**src/rtl/fb_pkg.sv**
```systemverilog
// Shared definitions for the feedback combiner: FSM state encoding,
// a constant-foldable ceil(log2) helper and the adder-tree width.
package fb_pkg;

  typedef enum logic [1:0] {
    ST_IDLE     = 2'd0,
    ST_ARMED    = 2'd1,
    ST_FEEDBACK = 2'd2,
    ST_CONST    = 2'd3
  } fb_state_t;

  // ceil(log2(value)); usable in parameter context
  function automatic int clog2(input int value);
    int r;
    int v;
    r = 0;
    v = value - 1;
    while (v > 0) begin
      r++;
      v = v >> 1;
    end
    return r;
  endfunction

  // Width that holds N_CH channel terms plus the offset without wrapping
  function automatic int sum_w(input int in_w, input int n_ch);
    return in_w + clog2(n_ch + 1);
  endfunction

endpackage

```
**src/rtl/fb_sat.sv**
```systemverilog
// Output range limiter: reduces the wide channel sum to the DAC word.
// Build option FB_COMBINER_SAT_EN: defined -> clamp to the signed OUT_W
// range; undefined -> keep the low OUT_W bits (two's-complement wrap).
// The overflow flag is the same in both builds.
module fb_sat
  import fb_pkg::*;
#(
  parameter int SUM_W = 18,
  parameter int OUT_W = 13
) (
  input  logic signed [SUM_W-1:0] sum_in,
  output logic signed [OUT_W-1:0] sat_out,
  output logic                    ovf
);

  // Value fits OUT_W when every bit above the OUT_W sign bit equals it
  function automatic logic in_range(input logic signed [SUM_W-1:0] s);
    return (&s[SUM_W-1:OUT_W-1]) | ~(|s[SUM_W-1:OUT_W-1]);
  endfunction

  function automatic logic signed [OUT_W-1:0] limit(input logic signed [SUM_W-1:0] s);
`ifdef FB_COMBINER_SAT_EN
    if (in_range(s))
      return s[OUT_W-1:0];
    else if (s[SUM_W-1])
      return {1'b1, {(OUT_W-1){1'b0}}};
    else
      return {1'b0, {(OUT_W-1){1'b1}}};
`else
    return s[OUT_W-1:0];
`endif
  endfunction

  assign ovf     = ~in_range(sum_in);
  assign sat_out = limit(sum_in);

endmodule

```
**src/rtl/fb_combiner.sv**
```systemverilog
// Feedback combiner: sums enabled corrected-position channel terms plus a
// static offset and produces a registered DAC word three clocks after
// fb_cond. Slow-domain *_b controls pass through two-flop synchronisers.
// Build option FB_COMBINER_SAT_EN selects clamping instead of wrapping
// in fb_sat.
module fb_combiner
  import fb_pkg::*;
#(
  parameter int N_CH  = 4,
  parameter int IN_W  = 15,
  parameter int OUT_W = 13
) (
  input  logic                    clk,
  input  logic                    rst_n,
  input  logic                    store_strb,
  input  logic                    fb_cond,
  input  logic [N_CH*IN_W-1:0]    ch_data,
  input  logic [N_CH-1:0]         ch_oflow,
  input  logic [N_CH-1:0]         ch_en_b,
  input  logic signed [OUT_W-1:0] offset_b,
  input  logic                    const_dac_en_b,
  input  logic signed [OUT_W-1:0] const_dac_b,
  input  logic                    fb_en_b,
  input  logic                    oflow_clr,
  output logic signed [OUT_W-1:0] fb_sgnl,
  output logic                    fb_valid,
  output logic                    oflow,
  output logic                    oflow_sticky
);

  localparam int SUM_W  = sum_w(IN_W, N_CH);
  localparam int SYNC_W = N_CH + 2*OUT_W + 2;

  logic [SYNC_W-1:0]       sync_meta, sync_q;
  logic [N_CH-1:0]         ch_en_s;
  logic signed [OUT_W-1:0] offset_s, const_dac_s;
  logic                    const_dac_en_s, fb_en_s;

  logic signed [IN_W-1:0]  ch_p0 [N_CH];
  logic signed [OUT_W-1:0] off_p0;
  logic                    cof_p0, vld_p0;
  logic signed [SUM_W-1:0] sum_c, sum_p1;
  logic                    cof_p1, vld_p1;
  logic signed [OUT_W-1:0] sat_val;
  logic                    sat_ovf;

  fb_state_t state, state_nxt;
  logic      load_fb, load_const, clr_out, oflow_set;

  // Two-flop synchroniser; the reset keeps the chain out of shift-register primitives
  always_ff @(posedge clk or negedge rst_n) begin
    if (!rst_n) begin
      sync_meta <= '0;
      sync_q    <= '0;
    end else begin
      sync_meta <= {ch_en_b, offset_b, const_dac_en_b, const_dac_b, fb_en_b};
      sync_q    <= sync_meta;
    end
  end

  assign {ch_en_s, offset_s, const_dac_en_s, const_dac_s, fb_en_s} = sync_q;

  // Stage 1: mask disabled channels and register the sample
  always_ff @(posedge clk or negedge rst_n) begin
    if (!rst_n) begin
      for (int k = 0; k < N_CH; k++) ch_p0[k] <= '0;
      off_p0 <= '0;
      cof_p0 <= 1'b0;
      vld_p0 <= 1'b0;
    end else begin
      if (fb_cond) begin
        for (int k = 0; k < N_CH; k++)
          ch_p0[k] <= ch_en_s[k] ? ch_data[k*IN_W +: IN_W] : '0;
        off_p0 <= offset_s;
        cof_p0 <= |(ch_oflow & ch_en_s);
      end
      vld_p0 <= fb_cond & store_strb;
    end
  end

  // Full-width sum of the masked channels and the sign-extended offset
  always_comb begin
    sum_c = {{(SUM_W-OUT_W){off_p0[OUT_W-1]}}, off_p0};
    for (int k = 0; k < N_CH; k++)
      sum_c = sum_c + {{(SUM_W-IN_W){ch_p0[k][IN_W-1]}}, ch_p0[k]};
  end

  // Stage 2: register the sum; a falling store_strb kills in-flight samples
  always_ff @(posedge clk or negedge rst_n) begin
    if (!rst_n) begin
      sum_p1 <= '0;
      cof_p1 <= 1'b0;
      vld_p1 <= 1'b0;
    end else begin
      sum_p1 <= sum_c;
      cof_p1 <= cof_p0;
      vld_p1 <= vld_p0 & store_strb;
    end
  end

  fb_sat #(
    .SUM_W (SUM_W),
    .OUT_W (OUT_W)
  ) u_sat (
    .sum_in  (sum_p1),
    .sat_out (sat_val),
    .ovf     (sat_ovf)
  );

  // FSM state register
  always_ff @(posedge clk or negedge rst_n) begin
    if (!rst_n) state <= ST_IDLE;
    else        state <= state_nxt;
  end

  // FSM next state; a mode change while running re-arms on the next fb_cond
  always_comb begin
    state_nxt = state;
    if (!store_strb) begin
      state_nxt = ST_IDLE;
    end else begin
      case (state)
        ST_IDLE:     state_nxt = ST_ARMED;
        ST_ARMED:    if (fb_cond) begin
                       if (const_dac_en_s)  state_nxt = ST_CONST;
                       else if (fb_en_s)    state_nxt = ST_FEEDBACK;
                     end
        ST_FEEDBACK: if (!fb_en_s || const_dac_en_s) state_nxt = ST_ARMED;
        ST_CONST:    if (!const_dac_en_s) state_nxt = ST_ARMED;
        default:     state_nxt = ST_IDLE;
      endcase
    end
  end

  // FSM outputs: what the output stage does this cycle
  always_comb begin
    load_fb    = (state == ST_FEEDBACK) && vld_p1 && store_strb;
    load_const = (state == ST_CONST)    && vld_p1 && store_strb;
    clr_out    = !store_strb || (state == ST_IDLE) || (state == ST_ARMED);
    oflow_set  = load_fb && (sat_ovf || cof_p1);
  end

  // Stage 3: output word, valid/overflow pulses and sticky overflow (set wins)
  always_ff @(posedge clk or negedge rst_n) begin
    if (!rst_n) begin
      fb_sgnl      <= '0;
      fb_valid     <= 1'b0;
      oflow        <= 1'b0;
      oflow_sticky <= 1'b0;
    end else begin
      fb_valid <= load_fb | load_const;
      oflow    <= oflow_set;
      if (load_fb)         fb_sgnl <= sat_val;
      else if (load_const) fb_sgnl <= const_dac_s;
      else if (clr_out)    fb_sgnl <= '0;
      if (oflow_set)       oflow_sticky <= 1'b1;
      else if (oflow_clr)  oflow_sticky <= 1'b0;
    end
  end

endmodule

```
**config.mk**
```make
export PLATFORM = ihp-sg13g2
export DESIGN_NAME = fb_combiner
export DESIGN_NICKNAME = d
export VERILOG_FILES = /design/src/rtl/fb_pkg.sv /design/src/rtl/fb_sat.sv /design/src/rtl/fb_combiner.sv
export SDC_FILE = /design/constraint.sdc
export NUM_CORES = 1
export LEC_CHECK = 0
export BUFFER_PORTS_ARGS = -buffer_cell sg13g2_buf_2
export CAP_MARGIN = 20
export CELL_PAD_IN_SITES_DETAIL_PLACEMENT = 1
export CELL_PAD_IN_SITES_GLOBAL_PLACEMENT = 2
export CORE_UTILIZATION = 42
export DETAILED_ROUTE_END_ITERATION = 12
export HOLD_SLACK_MARGIN = 0.12
export PLACE_DENSITY = 0.9
export SLEW_MARGIN = 20
export SYNTH_ARGS = -nofsm -noshare
export SYNTH_HDL_FRONTEND = slang
export SYNTH_SLANG_ARGS = --single-unit
```
**constraint.sdc**
```tcl
create_clock -name clk -period 4.3 [get_ports clk]
set_input_delay 0.43 -clock clk [delete_from_list [all_inputs] [get_ports clk]]
set_output_delay 0.43 -clock clk [all_outputs]
set_load 0.02 [all_outputs]
```
**ihp-sg13g2_excerpts/config.mk**
```make
# From ihp-sg13g2/config.mk (excerpt)
# The design's config.mk overrides what is set with ?=.
export DONT_USE_CELLS += \
sg13g2_lgcp_1 \
sg13g2_sighold \
sg13g2_slgcp_1 \
sg13g2_dfrbp_2
export CORE_MARGIN ?= 17.5
export PLACE_DENSITY ?= 0.65
export MIN_ROUTING_LAYER    ?= Metal2
export MAX_ROUTING_LAYER    ?= Metal5
```
**ihp-sg13g2_excerpts/tech.lef**
```lef
# From ihp-sg13g2/lef/sg13g2_tech.lef (excerpt)
LAYER Metal2
  TYPE ROUTING ;
  DIRECTION VERTICAL ;
  PITCH 0.48 ;
  WIDTH 0.20 ;
END Metal2
LAYER Metal3
  TYPE ROUTING ;
  DIRECTION HORIZONTAL ;
  PITCH 0.42 ;
  WIDTH 0.20 ;
END Metal3
LAYER Metal4
  TYPE ROUTING ;
  DIRECTION VERTICAL ;
  PITCH 0.48 ;
  WIDTH 0.20 ;
END Metal4
LAYER Metal5
  TYPE ROUTING ;
  DIRECTION HORIZONTAL ;
  PITCH 0.42 ;
  WIDTH 0.20 ;
END Metal5
# From ihp-sg13g2/lef/sg13g2_stdcell.lef (excerpt)
SITE CoreSite
  CLASS CORE ;
  SIZE 0.48 BY 3.78 ;
END CoreSite
```
**ihp-sg13g2_excerpts/setRC.tcl**
```tcl
# From ihp-sg13g2/setRC.tcl (excerpt)
# kohm/um and pF/um, for estimates until the routed wires are extracted.
set_layer_rc -layer Metal2 -resistance 2.53519E-03 -capacitance 1.69121E-04
set_layer_rc -layer Metal3 -resistance 1.54329E-03 -capacitance 1.82832E-04
set_layer_rc -layer Metal4 -resistance 6.31424E-04 -capacitance 1.66454E-04
set_layer_rc -layer Metal5 -resistance 6.84051E-04 -capacitance 8.57431E-05
set_wire_rc -signal -resistance 2.07259E-03 -capacitance 1.73072E-04
set_wire_rc -clock -resistance 2.48603E-03 -capacitance 1.44812E-04
```
**ihp-sg13g2_excerpts/cells.lib**
```liberty
/* An excerpt, not the whole library; the values are those that the flow read. It holds, for a
   selection of cell families, the type with the most total area after synthesis of run 1. Some
   cells of the worst setup path after layout of run 1 are included. Delay tables are given for some
   arcs of that path. Further tables are examples, with their first few index points only.
   Everything else is left out. */
/* ihp-sg13g2/lib/sg13g2_stdcell_typ_1p20V_25C.lib */
library (sg13g2_stdcell_typ_1p20V_25C) {
  delay_model : table_lookup;
  capacitive_load_unit (1,pf);
  leakage_power_unit : "1pW";
  time_unit : "1ns";
  voltage_unit : "1V";
  input_threshold_pct_fall : 50;
  input_threshold_pct_rise : 50;
  nom_temperature : 25;
  nom_voltage : 1.2;
  output_threshold_pct_fall : 50;
  output_threshold_pct_rise : 50;
  slew_lower_threshold_pct_fall : 20;
  slew_lower_threshold_pct_rise : 20;
  slew_upper_threshold_pct_fall : 80;
  slew_upper_threshold_pct_rise : 80;
  operating_conditions (sg13g2_stdcell_typ_1p20V_25C) {
    process : 1;
    temperature : 25;
    voltage : 1.2;
  }
  lu_table_template (TIMING_DELAY_7x7ds1) {
    variable_1 : input_net_transition;
    variable_2 : total_output_net_capacitance;
  }
  power_lut_template (passive_POWER_7x1ds1) {
    variable_1 : input_transition_time;
  }
  cell (sg13g2_a21oi_1) {
    area : 9.072;
    cell_leakage_power : 114.477;
    pin (Y) {
      direction : "output";
      function : "!((A1*A2)+B1)";
    }
    pin (A1) {
      direction : "input";
      capacitance : 0.00301392;
      rise_capacitance : 0.00298592;
      fall_capacitance : 0.00304192;
    }
    pin (A2) {
      direction : "input";
      capacitance : 0.00304949;
      rise_capacitance : 0.00309582;
      fall_capacitance : 0.00300316;
    }
    pin (B1) {
      direction : "input";
      capacitance : 0.00287829;
      rise_capacitance : 0.0029488;
      fall_capacitance : 0.00280779;
    }
  }
  cell (sg13g2_a21oi_2) {
    area : 14.5152;
    pin (Y) {
      direction : "output";
      function : "!((A1*A2)+B1)";
      timing () {
        related_pin : "A2";
        timing_sense : negative_unate;
        timing_type : combinational;
        cell_fall (TIMING_DELAY_7x7ds1) {
          index_1 ("0.0186, 0.0966, 0.174, 0.3294, 0.6408, 1.263, 2.5074");
          index_2 ("0.001, 0.0468, 0.078, 0.1296, 0.216, 0.36, 0.6");
          values ( \
            "0.0407251, 0.137925, 0.202065, 0.307787, 0.48467, 0.778815, 1.269", \
            "0.0687005, 0.175312, 0.239961, 0.345859, 0.522582, 0.817359, 1.30722", \
            "0.0866366, 0.20758, 0.274904, 0.381935, 0.558917, 0.853367, 1.34405", \
            "0.11129, 0.26087, 0.336004, 0.449969, 0.630277, 0.925324, 1.41572", \
            "0.144108, 0.344108, 0.436008, 0.566609, 0.763178, 1.06845, 1.56157", \
            "0.187736, 0.467709, 0.587161, 0.751876, 0.984449, 1.32542, 1.84446", \
            "0.247789, 0.635837, 0.80511, 1.02643, 1.32488, 1.7403, 2.3329" \
          );
        }
      }
    }
    pin (A1) {
      direction : "input";
      capacitance : 0.00581304;
      rise_capacitance : 0.00575811;
      fall_capacitance : 0.00586796;
    }
    pin (A2) {
      direction : "input";
      capacitance : 0.00608028;
      rise_capacitance : 0.00617136;
      fall_capacitance : 0.0059892;
    }
    pin (B1) {
      direction : "input";
      capacitance : 0.00564011;
      rise_capacitance : 0.00578165;
      fall_capacitance : 0.00549856;
    }
  }
  cell (sg13g2_dfrbpq_1) {
    area : 48.9888;
    cell_leakage_power : 510.516;
    pin (Q) {
      direction : "output";
      function : "IQ";
      timing () {
        related_pin : "CLK";
        timing_sense : non_unate;
        timing_type : rising_edge;
        cell_rise (TIMING_DELAY_7x7ds1) {
          index_1 ("0.0186, 0.0966, 0.174, 0.3294, 0.6408, 1.263, 2.5074");
          index_2 ("0.001, 0.0234, 0.039, 0.0648, 0.108, 0.18, 0.3");
          values ( \
            "0.156312, 0.221556, 0.264872, 0.336742, 0.456284, 0.655461, 0.98727", \
            "0.193883, 0.259702, 0.303134, 0.374646, 0.494267, 0.693571, 1.02603", \
            "0.219552, 0.28525, 0.328671, 0.400172, 0.519756, 0.718981, 1.05283", \
            "0.258003, 0.323679, 0.367198, 0.438686, 0.558207, 0.75734, 1.0894", \
            "0.313349, 0.378983, 0.422406, 0.494019, 0.613563, 0.812697, 1.14462", \
            "0.389671, 0.455303, 0.498808, 0.570266, 0.689911, 0.889149, 1.22102", \
            "0.492522, 0.55849, 0.601935, 0.673454, 0.793027, 0.992345, 1.32417" \
          );
        }
      }
    }
    pin (CLK) {
      direction : "input";
      capacitance : 0.00276968;
      rise_capacitance : 0.00296935;
      fall_capacitance : 0.00253673;
      internal_power () {
        rise_power (passive_POWER_7x1ds1) {
          index_1 ("0.0186, 0.0966");
          values ( \
            "0.0110468, 0.0106605" \
          );
        }
      }
    }
    pin (D) {
      direction : "input";
      capacitance : 0.00141962;
      rise_capacitance : 0.00140953;
      fall_capacitance : 0.00142972;
    }
    pin (RESET_B) {
      direction : "input";
      capacitance : 0.00508666;
      rise_capacitance : 0.00509659;
      fall_capacitance : 0.00507838;
    }
    ff (IQ,IQN) {
      clear : "RESET_B'";
      clocked_on : "CLK";
      next_state : "D";
    }
  }
  cell (sg13g2_nand3_1) {
    area : 9.072;
    cell_leakage_power : 87.1848;
    pin (Y) {
      direction : "output";
      function : "!(A*B*C)";
    }
    pin (A) {
      direction : "input";
      capacitance : 0.00287977;
      rise_capacitance : 0.00291574;
      fall_capacitance : 0.0028438;
    }
    pin (B) {
      direction : "input";
      capacitance : 0.00300949;
      rise_capacitance : 0.00311491;
      fall_capacitance : 0.00290407;
    }
    pin (C) {
      direction : "input";
      capacitance : 0.00297917;
      rise_capacitance : 0.00310025;
      fall_capacitance : 0.00285809;
    }
  }
  cell (sg13g2_nand4_1) {
    area : 10.8864;
    pin (Y) {
      direction : "output";
      function : "!(A*B*C*D)";
      timing () {
        related_pin : "B";
        timing_sense : negative_unate;
        timing_type : combinational;
        cell_fall (TIMING_DELAY_7x7ds1) {
          index_1 ("0.0186, 0.0966, 0.174, 0.3294, 0.6408, 1.263, 2.5074");
          index_2 ("0.001, 0.0234, 0.039, 0.0648, 0.108, 0.18, 0.3");
          values ( \
            "0.0712232, 0.249198, 0.371532, 0.573904, 0.912287, 1.4768, 2.41725", \
            "0.0971045, 0.281225, 0.404159, 0.607289, 0.945852, 1.51009, 2.45048", \
            "0.115536, 0.311595, 0.435433, 0.638403, 0.97753, 1.54208, 2.48256", \
            "0.142168, 0.366828, 0.495835, 0.701153, 1.0408, 1.60588, 2.54714", \
            "0.179651, 0.458491, 0.602686, 0.821321, 1.16821, 1.73442, 2.67545", \
            "0.235331, 0.597597, 0.774187, 1.02576, 1.4034, 1.98936, 2.93715", \
            "0.322433, 0.80121, 1.02814, 1.34115, 1.78887, 2.44142, 3.4374" \
          );
        }
      }
    }
    pin (A) {
      direction : "input";
      capacitance : 0.00287103;
      rise_capacitance : 0.00290247;
      fall_capacitance : 0.00283958;
    }
    pin (B) {
      direction : "input";
      capacitance : 0.00301034;
      rise_capacitance : 0.00310698;
      fall_capacitance : 0.00291369;
    }
    pin (C) {
      direction : "input";
      capacitance : 0.00302907;
      rise_capacitance : 0.00313842;
      fall_capacitance : 0.00291972;
    }
    pin (D) {
      direction : "input";
      capacitance : 0.00299934;
      rise_capacitance : 0.00312127;
      fall_capacitance : 0.00287742;
    }
  }
  cell (sg13g2_o21ai_1) {
    area : 9.072;
    cell_leakage_power : 126.64;
    pin (Y) {
      direction : "output";
      function : "!((A1+A2)*B1)";
    }
    pin (A1) {
      direction : "input";
      capacitance : 0.00337155;
      rise_capacitance : 0.00346418;
      fall_capacitance : 0.00327892;
    }
    pin (A2) {
      direction : "input";
      capacitance : 0.0033406;
      rise_capacitance : 0.00352754;
      fall_capacitance : 0.00315366;
    }
    pin (B1) {
      direction : "input";
      capacitance : 0.00320963;
      rise_capacitance : 0.00329962;
      fall_capacitance : 0.00311964;
    }
  }
  cell (sg13g2_xnor2_1) {
    area : 14.5152;
    cell_leakage_power : 194.767;
    pin (Y) {
      direction : "output";
      function : "!(A^B)";
    }
    pin (A) {
      direction : "input";
      capacitance : 0.00562179;
      rise_capacitance : 0.00565498;
      fall_capacitance : 0.0055886;
    }
    pin (B) {
      direction : "input";
      capacitance : 0.00508831;
      rise_capacitance : 0.00510961;
      fall_capacitance : 0.00506701;
    }
  }
}
```
[Cells and area after synthesis of run 1, for the excerpt's cell types]
Cells by type
  dfrbpq_1: count 177, area 8671.0 µm²
  xnor2_1: count 87, area 1262.8 µm²
  o21ai_1: count 130, area 1179.4 µm²
  nand3_1: count 74, area 671.3 µm²
  a21oi_1: count 70, area 635.0 µm²
  a21oi_2: count 4, area 58.1 µm²
  nand4_1: count 2, area 21.8 µm²
  types not in the excerpt (26): count 393, area 3390.6 µm²
  all cells: count 937, area 15890.0 µm²

[Slew, load and delay along the final worst setup path of run 1]
With extracted wires. A load is pins plus wire; the timer also models wire resistance, so a delay can differ from the table's value at that load.
Start of the path
  kind: flip-flop to flip-flop
  launch clock arrival: 0.3663 ns
Arcs
  dfrbpq_1: timing arc CLK -> Q, edge in and out rise -> rise, input wire delay 0.0000 ns, input slew 0.0251 ns, fanout 6, load 0.0264 pF, arc delay 0.2329 ns
  a21oi_1: timing arc A1 -> Y, edge in and out rise -> fall, input wire delay 0.0003 ns, input slew 0.1129 ns, fanout 2, load 0.0088 pF, arc delay 0.1112 ns
  a221oi_1: timing arc A2 -> Y, edge in and out fall -> rise, input wire delay 0.0001 ns, input slew 0.0811 ns, fanout 1, load 0.0070 pF, arc delay 0.1964 ns
  xor2_1: timing arc B -> X, edge in and out rise -> fall, input wire delay 0.0001 ns, input slew 0.1524 ns, fanout 2, load 0.0102 pF, arc delay 0.1316 ns
  o21ai_1: timing arc A2 -> Y, edge in and out fall -> rise, input wire delay 0.0001 ns, input slew 0.0960 ns, fanout 5, load 0.0253 pF, arc delay 0.2646 ns
  a21oi_2: timing arc A1 -> Y, edge in and out rise -> fall, input wire delay 0.0002 ns, input slew 0.2739 ns, fanout 2, load 0.0108 pF, arc delay 0.1285 ns
  a21oi_2: timing arc B1 -> Y, edge in and out fall -> rise, input wire delay 0.0001 ns, input slew 0.0888 ns, fanout 6, load 0.0224 pF, arc delay 0.1314 ns
  nor3_1: timing arc C -> Y, edge in and out rise -> fall, input wire delay 0.0002 ns, input slew 0.1210 ns, fanout 2, load 0.0111 pF, arc delay 0.0868 ns
  a221oi_1: timing arc A1 -> Y, edge in and out fall -> rise, input wire delay 0.0001 ns, input slew 0.0640 ns, fanout 2, load 0.0090 pF, arc delay 0.1957 ns
  and2_2: timing arc B -> X, edge in and out rise -> rise, input wire delay 0.0001 ns, input slew 0.1763 ns, fanout 3, load 0.0148 pF, arc delay 0.1693 ns
  a21oi_2: timing arc A2 -> Y, edge in and out rise -> fall, input wire delay 0.0002 ns, input slew 0.0498 ns, fanout 4, load 0.0246 pF, arc delay 0.1039 ns
  o21ai_1: timing arc A1 -> Y, edge in and out fall -> rise, input wire delay 0.0003 ns, input slew 0.1164 ns, fanout 1, load 0.0057 pF, arc delay 0.1343 ns
  nand4_1: timing arc B -> Y, edge in and out rise -> fall, input wire delay 0.0001 ns, input slew 0.0968 ns, fanout 6, load 0.0337 pF, arc delay 0.3618 ns
  nand3_1: timing arc A -> Y, edge in and out fall -> rise, input wire delay 0.0009 ns, input slew 0.3873 ns, fanout 1, load 0.0046 pF, arc delay 0.1043 ns
  nand3_1: timing arc B -> Y, edge in and out rise -> fall, input wire delay 0.0000 ns, input slew 0.0928 ns, fanout 4, load 0.0203 pF, arc delay 0.2012 ns
  o21ai_1: timing arc A1 -> Y, edge in and out fall -> rise, input wire delay 0.0002 ns, input slew 0.1890 ns, fanout 3, load 0.0148 pF, arc delay 0.2224 ns
  a21oi_1: timing arc A2 -> Y, edge in and out rise -> fall, input wire delay 0.0002 ns, input slew 0.1851 ns, fanout 1, load 0.0060 pF, arc delay 0.1195 ns
  xor2_1: timing arc B -> X, edge in and out fall -> fall, input wire delay 0.0001 ns, input slew 0.0713 ns, fanout 1, load 0.0020 pF, arc delay 0.1048 ns
End of the path
  arrival: 3.3698 ns
  data required time: 4.5489 ns
  path slack: 1.1791 ns

==> reports/qor.yml, run 1 <==
cts.sinks: 177
wl_per_cell_um: 26.6
core_sq_um: 37400
clk_pin_slew_worst_paths_ns: 0.03
cp.arrival_ns: 3.37
ys_seq_elements: 177
drv_fanout: 1
violations: "max-fanout violations"
via_count: 6829
peakVddDrop_mv: 5.50
skew_ns: 0.00678
hold_class: "input port to flip-flop"
track_usage: 0.0783
first_iter_violations: 274
cap_viol_max_count: 0
final_util: 0.505
final_max_slew_viol_count: 0
seq_area_frac_synth: 0.546
syn_nets: 1038
postRouteAntennaNets: 0
power.density_nw_per_um2: 264
nNetsFinal: 1236
crit_chain: "a21oi_1, a221oi_1, xor2_1, o21ai_1, a21oi_2, a21oi_2, nor3_1, a221oi_1, and2_2, a21oi_2, o21ai_1, nand4_1, nand3_1, nand3_1, o21ai_1, a21oi_1, xor2_1"
start_util: 0.425
critPathMaxFanout: 6
fp.dieH_um: 230
reg2reg_depth: 17
antenna_cells_inserted: 0
whs_path_depth: 1
setup_violations: 0
grt_max_degree: 17
crit_required_ns: 4.55
antenna_found_initial: 0
slew_headroom: 0.841
max_freq_mhz: 320
numCtsBuffers: 49
crit_start: "ch_p0[15]"
dieWidth_um: 230
synth_area_sq_um: 15900
via_per_inst: 5.95
cts_setup_buffers: 0
drc_errors: 0
area_growth_pct: 18.7
p_total_w: 0.00498
io_pins: 117
max_stage_delay_ns: 0.36
avgSynthCellArea_sq_um: 17.0
grt_remaining_overflow: 0
fillers: 2452
fin_tns_setup_ns: 0
grt_pass1_vias: 7309
drive_gt1_frac: 0.151
hold_viol_final: 0
port-buffer-count: 116
slowest_stage: "nand4_1"
clk_latency_ns: 0.37
finalWirelength_um: 30600
path_class: "flip-flop to flip-flop"
synthCells: 937
cts_root_buffer: "buf_8"
yosysUniqueCellTypes: 33
dp_hpwl_um: 23800
worst_slew_pin_slew_ns: 0.400
htree_levels: 5
status: "finished with violations"
well_tap_count: 0
fin_crit_sh: 0.726
reg2reg_from: "ch_p0[15]"
cts_tree: "built"
yosysWarningCount: 1
place.gp.congestion: 0.543
grt_pass1_wl_um: 48100
p_leak_nw: 1180
dieArea_sq_um: 52700
rsz0062_at_grt: "false"
first_pass_iters: 4
min_from: "offset_b[3]"
clock_path_buffers: 3
cp-end-kind: "flip-flop"
final.min_clock_period_ns: 3.12
rows: 51
worstSetupStartpointType: "flip-flop"
[state kept, by name, indices dropped and copies added (netlist names)]
register and count:
ch_p0 60, cof_p0 1, cof_p1 1, fb_sgnl 13, fb_valid 1, off_p0 13
oflow 1, oflow_sticky 1, state 2, sum_p1 18, sync_meta 32, sync_q 32
vld_p0 1, vld_p1 1
[path summary, 6_finish.rpt]
kind	to	slack [ns]
max	sum_p1[16]	1.18
min	sync_meta[18]	0.15
max reg2reg	sum_p1[16]	1.18
min reg2reg	sync_q[6]	0.19
max in group asynchronous	sync_meta[3]	2.88
min in group asynchronous	off_p0[0]	0.36
[through the flow]
| stage | setup WS [ns] | hold slack (ns) | area, sq um | std cells |
|---|---|---|---|---|
| after global routing | 0.763 | 0.120 | 18900 | 1148 |
| final | 1.18 | 0.147 | 18900 | 1148 |
| after floorplan | 1.72 | 0.184 | 15900 | 937 |
| after global placement | 1.32 | 0.184 | 17000 | 1065 |
| after CTS | 1.17 | 0.120 | 18700 | 1137 |
| after detailed placement | 1.18 | 0.185 | 17000 | 1065 |
[cell type report]
cell class	instances	area (sq um)	share of cell area
Sequential cell	177	8670	0.460
Multi-Input combinational cell	619	6290	0.333
Timing Repair Buffer	204	1860	0.0988
Clock buffer	49	1500	0.0797
Inverter	84	457	0.0242
Clock inverter	15	81.6	0.00433
[placed cells by master (no fill, tap or decap), types with 5 or more instances in the layout]
cell type	netlist	layout
a21oi_1	70	70
and3_1	6	6
and2_1	14	14
buf_16	0	16
nand2_1	52	52
nor2_1	54	54
o21ai_1	130	130
a21o_1	11	11
inv_1	84	99
dfrbpq_1	177	177
xnor2_1	87	87
nor4_1	5	5
a221oi_1	11	11
buf_8	2	33
nor2b_1	16	16
dlygate4sd3_1	0	19
buf_1	48	69
mux2_1	10	10
nand2b_1	8	8
buf_2	4	116
nor3_1	12	12
a22oi_1	14	14
or2_1	15	15
nand3_1	74	74
xor2_1	14	14
[worst max-delay path, delay by kind of cell (launching register included)]
kind | cells | cell delay, ns
flops | 1 | 0.23
simple gates | 5 | 0.92
compound gates | 10 | 1.60
xor+xnor | 2 | 0.23
[cell families after synthesis]
| kind of cell | after synthesis | share of synthesized area |
|---|---|---|
| multiplexers | 10 | 0.0114 |
| XOR/XNOR | 101 | 0.0923 |
| AND/OR/NAND/NOR | 267 | 0.145 |
| flip-flops | 177 | 0.546 |
| buffers and inverters | 141 | 0.0587 |
| AO/OA/AOI/OAI | 241 | 0.147 |
[per-layer routing]
metal,routed length (um),global-route usage,vias to the layer above
Metal1,-,-,3695
Metal2,16600,0.192,3075
Metal3,13600,0.127,59
Metal4,361,0,0
Metal5,0,0,-
[synthesized netlist by cell type]
cell | n | area [sq um]
a21o_1 | 11 | 140
a21o_2 | 1 | 14.5
a21oi_1 | 70 | 635
a21oi_2 | 4 | 58.1
a221oi_1 | 11 | 160
a22oi_1 | 14 | 152
and2_1 | 14 | 127
and2_2 | 1 | 10.9
and3_1 | 6 | 76.2
and4_1 | 2 | 29.0
buf_1 | 48 | 348
buf_2 | 4 | 36.3
buf_4 | 3 | 43.5
buf_8 | 2 | 47.2
dfrbpq_1 | 177 | 8670
inv_1 | 84 | 457
mux2_1 | 10 | 181
nand2_1 | 52 | 377
nand2b_1 | 8 | 72.6
nand3_1 | 74 | 671
nand3b_1 | 1 | 12.7
nand4_1 | 2 | 21.8
nor2_1 | 54 | 392
nor2_2 | 1 | 10.9
nor2b_1 | 16 | 145
nor3_1 | 12 | 109
nor3_2 | 1 | 16.3
nor4_1 | 5 | 54.4
o21ai_1 | 130 | 1180
or2_1 | 15 | 136
or3_1 | 3 | 38.1
xnor2_1 | 87 | 1260
xor2_1 | 14 | 203
[power breakdown]
group / switching [W] / internal [W]
sequential: 0.0000641 / 0.00243
combinational: 0.000469 / 0.000367
clock: 0.000533 / 0.00111
[timing repair]
item                                   4_1_cts  5_1_grt
endpoints found under the hold margin        8       11
hold buffers                                 8       11
gates resized for setup                      0        0
No activity file was read; power rests on OpenSTA's default activity.
==> inputs of run 2 (changes only) <==
--- a/config.mk
+++ b/config.mk
@@ -9,10 +9,10 @@
 export CAP_MARGIN = 20
 export CELL_PAD_IN_SITES_DETAIL_PLACEMENT = 1
 export CELL_PAD_IN_SITES_GLOBAL_PLACEMENT = 2
-export CORE_UTILIZATION = 42
+export CORE_UTILIZATION = 35
 export DETAILED_ROUTE_END_ITERATION = 12
 export HOLD_SLACK_MARGIN = 0.12
-export PLACE_DENSITY = 0.9
+export PLACE_DENSITY = 0.8
 export SLEW_MARGIN = 20
 export SYNTH_ARGS = -nofsm -noshare
 export SYNTH_HDL_FRONTEND = slang
==> constraint.sdc (replaced) <==
create_clock -name clk -period 2.72 [get_ports clk]
set_input_delay 0.272 -clock clk [delete_from_list [all_inputs] [get_ports clk]]
set_output_delay 0.272 -clock clk [all_outputs]
set_load 0.02 [all_outputs]
==> run 2 against run 1 <==
Critical path depth is 4 higher. Routed wire length up 11%. First-iteration DRC count is 9.5% higher. Worst setup slack worse by 1.2 ns. Largest cell class unchanged. Final cell count grew 11%. The flow finishes with violations (max-fanout violations, negative setup slack). Critical path type unchanged. Sequential cell count unchanged. Clock power up 59%. Sequential share of layout area is 3.9 points lower.
==> reports/qor.yml, run 2 (synthesis gave the netlist of run 1 again) <==
status: "finished with violations"
violations: "max-fanout violations, negative setup slack"
largest_reg_flops: 60  # unchanged
pre_cts_ws_ns: -0.00924  # -1.19 ns
layout_common_cells: "dfrbpq_1, o21ai_1, buf_2, buf_1, inv_1"
postPlaceCellArea_sq_um: 17100  # +0.65%
grt_pass1_vias: 7981  # +9.2%
setup_slack_ns: -0.00674  # -1.19 ns
start_util: 0.359  # -0.0656
power.density_nw_per_um2: 395  # +50%
port-buffer-count: 116  # unchanged
io_pins: 117  # unchanged
nNetsFinal: 1368  # +11%
drc_errors: 0  # unchanged
numCtsBuffers: 49  # unchanged
antenna_cells_inserted: 0  # unchanged
reg_top3: "ch_p0 (60), sync_meta (32), sync_q (32)"
cts.sinks: 177  # unchanged
stdcell_area_sq_um: 20700  # +9.6%
cts_tree: "built"
dieWidth_um: 248  # +8.1%
worstSetupStartpointType: "flip-flop"
regMostFlops: "ch_p0"
cap_viol_max_count: 0  # unchanged
worst_slew_pin_slew_ns: 0.421  # +0.0212 ns
dp_hpwl_um: 24800  # +4.0%
max_freq_mhz: 367  # +14%
ff_latch_area_sq_um: 8690  # +0.25%
area_growth_pct: 30.1
layout_commonest_cell: "dfrbpq_1"
cp.arrival_ns: 2.97  # -0.40 ns
clk_latency_ns: 0.38  # about the same
final.min_clock_period_ns: 2.73  # -0.394 ns
cp-end-kind: "flip-flop"
fin_crit_sh: 1.00  # +0.277
postRouteAntennaNets: 0  # unchanged
wl_per_cell_um: 26.6  # about the same
drv_fanout: 1  # unchanged
fp.dieH_um: 248  # +8.1%
skew_ns: 0.0131  # +0.00634 ns
first_pass_iters: 4  # unchanged
drive_gt1_frac: 0.169  # +0.0181
finalWirelength_um: 34100  # +11%
p_leak_nw: 1510  # +28%
crit_required_ns: 2.96  # -1.59 ns
hold_slack_ns: 0.145  # -0.00252 ns
final_max_slew_viol_count: 0  # unchanged
grt_pass1_wl_um: 52700  # +9.7%
dieArea_sq_um: 61500  # +17%
via_per_inst: 5.77  # -3.0%
fillers: 2937  # +20%
place.gp.congestion: 0.529  # -2.5%
cts_root_buffer: "buf_8"
grt_max_degree: 17  # unchanged
well_tap_count: 0  # unchanged
slew_headroom: 0.832  # -0.00846
rows: 55  # +7.8%
grt_remaining_overflow: 0  # unchanged
peakVddDrop_mv: 4.53  # -18%
hold_class: "input port to flip-flop"
critPathMaxFanout: 4  # -2
multi_input_area_sq_um: 6370  # +1.4%
first_iter_violations: 300  # +9.5%
antenna_found_initial: 0  # unchanged
setup_violations: 1  # +1
core_sq_um: 44200  # +18%
htree_levels: 5  # unchanged
path_class: "flip-flop to flip-flop"
clk_pin_slew_worst_paths_ns: 0.03  # about the same
track_usage: 0.0729  # -0.00540
hold_viol_final: 0  # unchanged
via_count: 7383  # +8.1%
rsz0062_at_grt: "true"
clock_path_buffers: 3  # unchanged
## run 2: layout make-up
class	count	area share
multi-input cells	619	0.308
flip-flops and latches	177	0.421
repair buffers	336	0.172
inverters	84	0.0223
clock inverters	15	0.00395
clock buffers	49	0.0728
## run 2: per-stage QoR
stage,std cells,total power [W],utilization,TNS (ns)
after floorplan,937,0.00494,-,0
after global placement,1078,0.00528,0.386,0
after detailed placement,1078,0.00531,0.386,-0.00924
after CTS,1248,0.00807,0.459,0
after global routing,1280,0.00853,0.468,-1.29
final,1280,0.00816,0.468,-0.00674
## run 2: final timing paths
path	start	end	slack, ns	depth (start not counted)
min in group asynchronous	rst_n	off_p0[7]	0.18	1
min	ch_data[55]	ch_p0[10]	0.14	3
min reg2reg	sync_meta[13]	sync_q[13]	0.19	0
max reg2reg	ch_p0[18]	sum_p1[15]	-0.007	21
max	ch_p0[18]	sum_p1[15]	-0.007	21
max in group asynchronous	rst_n	ch_p0[2]	1.75	5
## run 2: worst max-delay path, cell delays in order, from the launching register on
cell      delay (ns)
dfrbpq_2        0.20
xnor2_1         0.14
xnor2_1         0.16
nand3_1         0.15
buf_1           0.11
a21oi_2         0.09
o21ai_1         0.14
a21oi_2         0.13
buf_2           0.11
or2_1           0.08
a21oi_2         0.05
o21ai_1         0.09
buf_2           0.11
a221oi_1        0.09
o21ai_1         0.13
nand4_1         0.13
buf_2           0.11
nand3_1         0.04
nand3_1         0.17
o21ai_1         0.17
buf_2           0.12
xnor2_1         0.08
## run 2: power breakdown
group / internal [W] / total [W] / switching [W]
clock network: 0.00176 / 0.00262 / 0.000861
logic: 0.000760 / 0.00158 / 0.000820
registers: 0.00385 / 0.00395 / 0.000106
## run 2: per-layer routing
metal / GRT usage / wire (um) / vias up
Metal5: 0 / 0 / -
Metal4: 0.00106 / 438 / 0
Metal3: 0.113 / 14200 / 64
Metal2: 0.185 / 19400 / 3348
Metal1: - / - / 3971
## run 2: repair_timing
action	CTS	global route
resized for setup	5	33
setup buffers	14	31
endpoints found under the hold margin	95	1
pin swaps	20	45
hold buffers	92	1
endpoints found under the setup margin	4	7
==> inputs of run 3 (changes only) <==
--- a/config.mk
+++ b/config.mk
@@ -9,10 +9,10 @@
 export CAP_MARGIN = 20
 export CELL_PAD_IN_SITES_DETAIL_PLACEMENT = 1
 export CELL_PAD_IN_SITES_GLOBAL_PLACEMENT = 2
-export CORE_UTILIZATION = 35
+export CORE_UTILIZATION = 39
 export DETAILED_ROUTE_END_ITERATION = 12
 export HOLD_SLACK_MARGIN = 0.12
-export PLACE_DENSITY = 0.8
+export PLACE_DENSITY = 0.85
 export SLEW_MARGIN = 20
 export SYNTH_ARGS = -nofsm -noshare
 export SYNTH_HDL_FRONTEND = slang
==> constraint.sdc (replaced) <==
create_clock -name clk -period 3 [get_ports clk]
set_input_delay 0.3 -clock clk [delete_from_list [all_inputs] [get_ports clk]]
set_output_delay 0.3 -clock clk [all_outputs]
set_load 0.02 [all_outputs]
==> run 3 against run 2 <==
First-iteration DRC count increased by 1.3%. The flow finishes with violations (max-fanout violations). Utilization up 3.5 points. Sequential cell count unchanged. Largest cell class unchanged. Combinational power fell by 16%. Clock skew is 0.0030 ns higher. Largest power group unchanged. Final cell count fell by 2.7%. Sequential power down 9.4%. Highest routed layer is now Metal5. Via count decreased by 2.1%.
==> reports/qor.yml, run 3 (synthesis gave the netlist of run 1 again) <==
path_class: "flip-flop to flip-flop"
port-buffer-count: 116  # unchanged
setup_slack_ns: 0.164  # +0.171 ns
cts_root_buffer: "buf_8"
first_pass_iters: 5  # +1
crit_start: "ch_p0[32]"
slew_headroom: 0.838  # +0.00605
cts.sinks: 177  # unchanged
place.gp.congestion: 0.537  # +1.4%
max_freq_mhz: 353  # -3.8%
cts_tree: "built"
skew_ns: 0.0161  # +0.00301 ns
cp-end-kind: "flip-flop"
hold_class: "input port to flip-flop"
ff_latch_area_sq_um: 8670  # -0.21%
hold_slack_ns: 0.155  # +0.0105 ns
reg2reg_depth: 20  # -4.8%
peakVddDrop_mv: 5.15  # +14%
violations: "max-fanout violations"
grt_pass1_vias: 7767  # -2.7%
power.density_nw_per_um2: 359  # -9.1%
p_leak_nw: 1290  # -15%
crit_path_end: "sum_p1[15]"
core_sq_um: 40300  # -8.9%
worstSetupStartpointType: "flip-flop"
regMostFlops: "ch_p0"
hold_viol_final: 0  # unchanged
numCtsBuffers: 49  # unchanged
first_iter_violations: 304  # +1.3%
dieWidth_um: 237  # -4.5%
nNetsFinal: 1333  # -2.6%
grt_pass1_wl_um: 51400  # -2.5%
rrSetupSlack_ns: 0.16  # +0.17 ns
postRouteAntennaNets: 0  # unchanged
clk_latency_ns: 0.38  # about the same
cp.arrival_ns: 3.07  # +0.10 ns
rows: 53  # -3.6%
well_tap_count: 0  # unchanged
grt_max_degree: 17  # unchanged
layout_common_cells: "dfrbpq_1, o21ai_1, buf_2, inv_1, buf_1"
reg2reg_from: "ch_p0[32]"
final_max_slew_viol_count: 0  # unchanged
crit_required_ns: 3.24  # +0.28 ns
critPathMaxFanout: 6  # +2
drive_gt1_frac: 0.149  # -0.0202
htree_levels: 5  # unchanged
wl_per_cell_um: 26.4  # -1.0%
dieArea_sq_um: 56100  # -8.8%
layout_commonest_cell: "dfrbpq_1"
area_growth_pct: 27.3
antenna_found_initial: 0  # unchanged
antenna_cells_inserted: 0  # unchanged
grt_remaining_overflow: 0  # unchanged
cap_viol_max_count: 0  # unchanged
multi_input_area_sq_um: 6310  # -1.0%
clock_path_buffers: 3  # unchanged
drc_errors: 0  # unchanged
final.min_clock_period_ns: 2.84  # +0.109 ns
via_per_inst: 5.81  # +0.69%
via_count: 7231  # -2.1%
largest_reg_flops: 60  # unchanged
r2r-end: "sum_p1[15]"
drv_fanout: 1  # unchanged
track_usage: 0.0780  # +0.00516
dp_hpwl_um: 24400  # -1.5%
io_pins: 117  # unchanged
fp.dieH_um: 237  # -4.5%
pre_cts_ws_ns: 0.0193  # +0.0285 ns
clk_pin_slew_worst_paths_ns: 0.03  # about the same
fillers: 2644  # -10%
reg_top3: "ch_p0 (60), sync_meta (32), sync_q (32)"
start_util: 0.394  # +0.0349
status: "finished with violations"
finalWirelength_um: 32800  # -3.7%
worst_slew_pin_slew_ns: 0.406  # -0.0152 ns
fin_crit_sh: 0.945  # -0.0572
setup_violations: 0  # -1
==> run 3: layer usage <==
metal | routed length, um | up-vias | track usage
Metal1 | - | 3887 | -
Metal2 | 18100 | 3276 | 0.195
Metal3 | 14300 | 66 | 0.124
Metal4 | 363 | 2 | 0
Metal5 | 1 | - | 0
==> run 3: worst min-delay path by stage <==
stage,start,endpoint,cells past startpoint
2_1_floorplan,sync_meta[0],sync_q[0],0
3_3_place_gp,sync_meta[29],sync_q[29],0
3_5_place_dp,sync_meta[11],sync_q[11],0
4_1_cts,ch_data[52],ch_p0[7],3
5_1_grt,ch_data[24],ch_p0[39],3
6_report,ch_data[52],ch_p0[7],3
==> run 3: stage by stage <==
stage	utilization	cells	cell area (sq um)	TNS (ns)	total power [W]
floorplan	-	937	15900	0	0.00448
global placement	0.421	1066	17000	0	0.00477
detailed placement	0.421	1066	17000	0	0.00480
CTS	0.497	1219	20000	0	0.00725
global route	0.502	1245	20200	-0.417	0.00759
finish	0.502	1245	20200	0	0.00726
==> run 3: power by group <==
part / total (W) / switching [W] / internal [W]
sequential: 0.00358 / 0.0000947 / 0.00349
combinational: 0.00132 / 0.000708 / 0.000613
clock: 0.00236 / 0.000764 / 0.00160
==> run 3: cell type report <==
| type | instances | area share |
|---|---|---|
| Clock inverter | 15 | 0.00404 |
| Sequential cell | 177 | 0.429 |
| Multi-Input combinational cell | 619 | 0.312 |
| Timing Repair Buffer | 301 | 0.158 |
| Clock buffer | 49 | 0.0743 |
| Inverter | 84 | 0.0226 |
==> run 3: what timing repair did <==
action	CTS	global route
setup buffers	1	26
setup endpoints to repair	1	6
resized for setup	0	6
hold buffers	88	0
pin swaps	1	19
endpoints found under the hold margin	91	0
==> run 3: critical path, stage by stage (launching register included) <==
cell,delay [ns]
dfrbpq_1,0.23
a21oi_1,0.12
o21ai_1,0.15
a21oi_1,0.11
o21ai_1,0.18
buf_1,0.12
a221oi_1,0.09
nor3_2,0.16
nor3_2,0.08
a221oi_1,0.20
and2_2,0.17
a21o_2,0.12
a21o_1,0.11
nand4_1,0.11
buf_2,0.11
o21ai_1,0.04
nand3_1,0.16
buf_1,0.12
o21ai_1,0.13
buf_1,0.12
xnor2_1,0.08
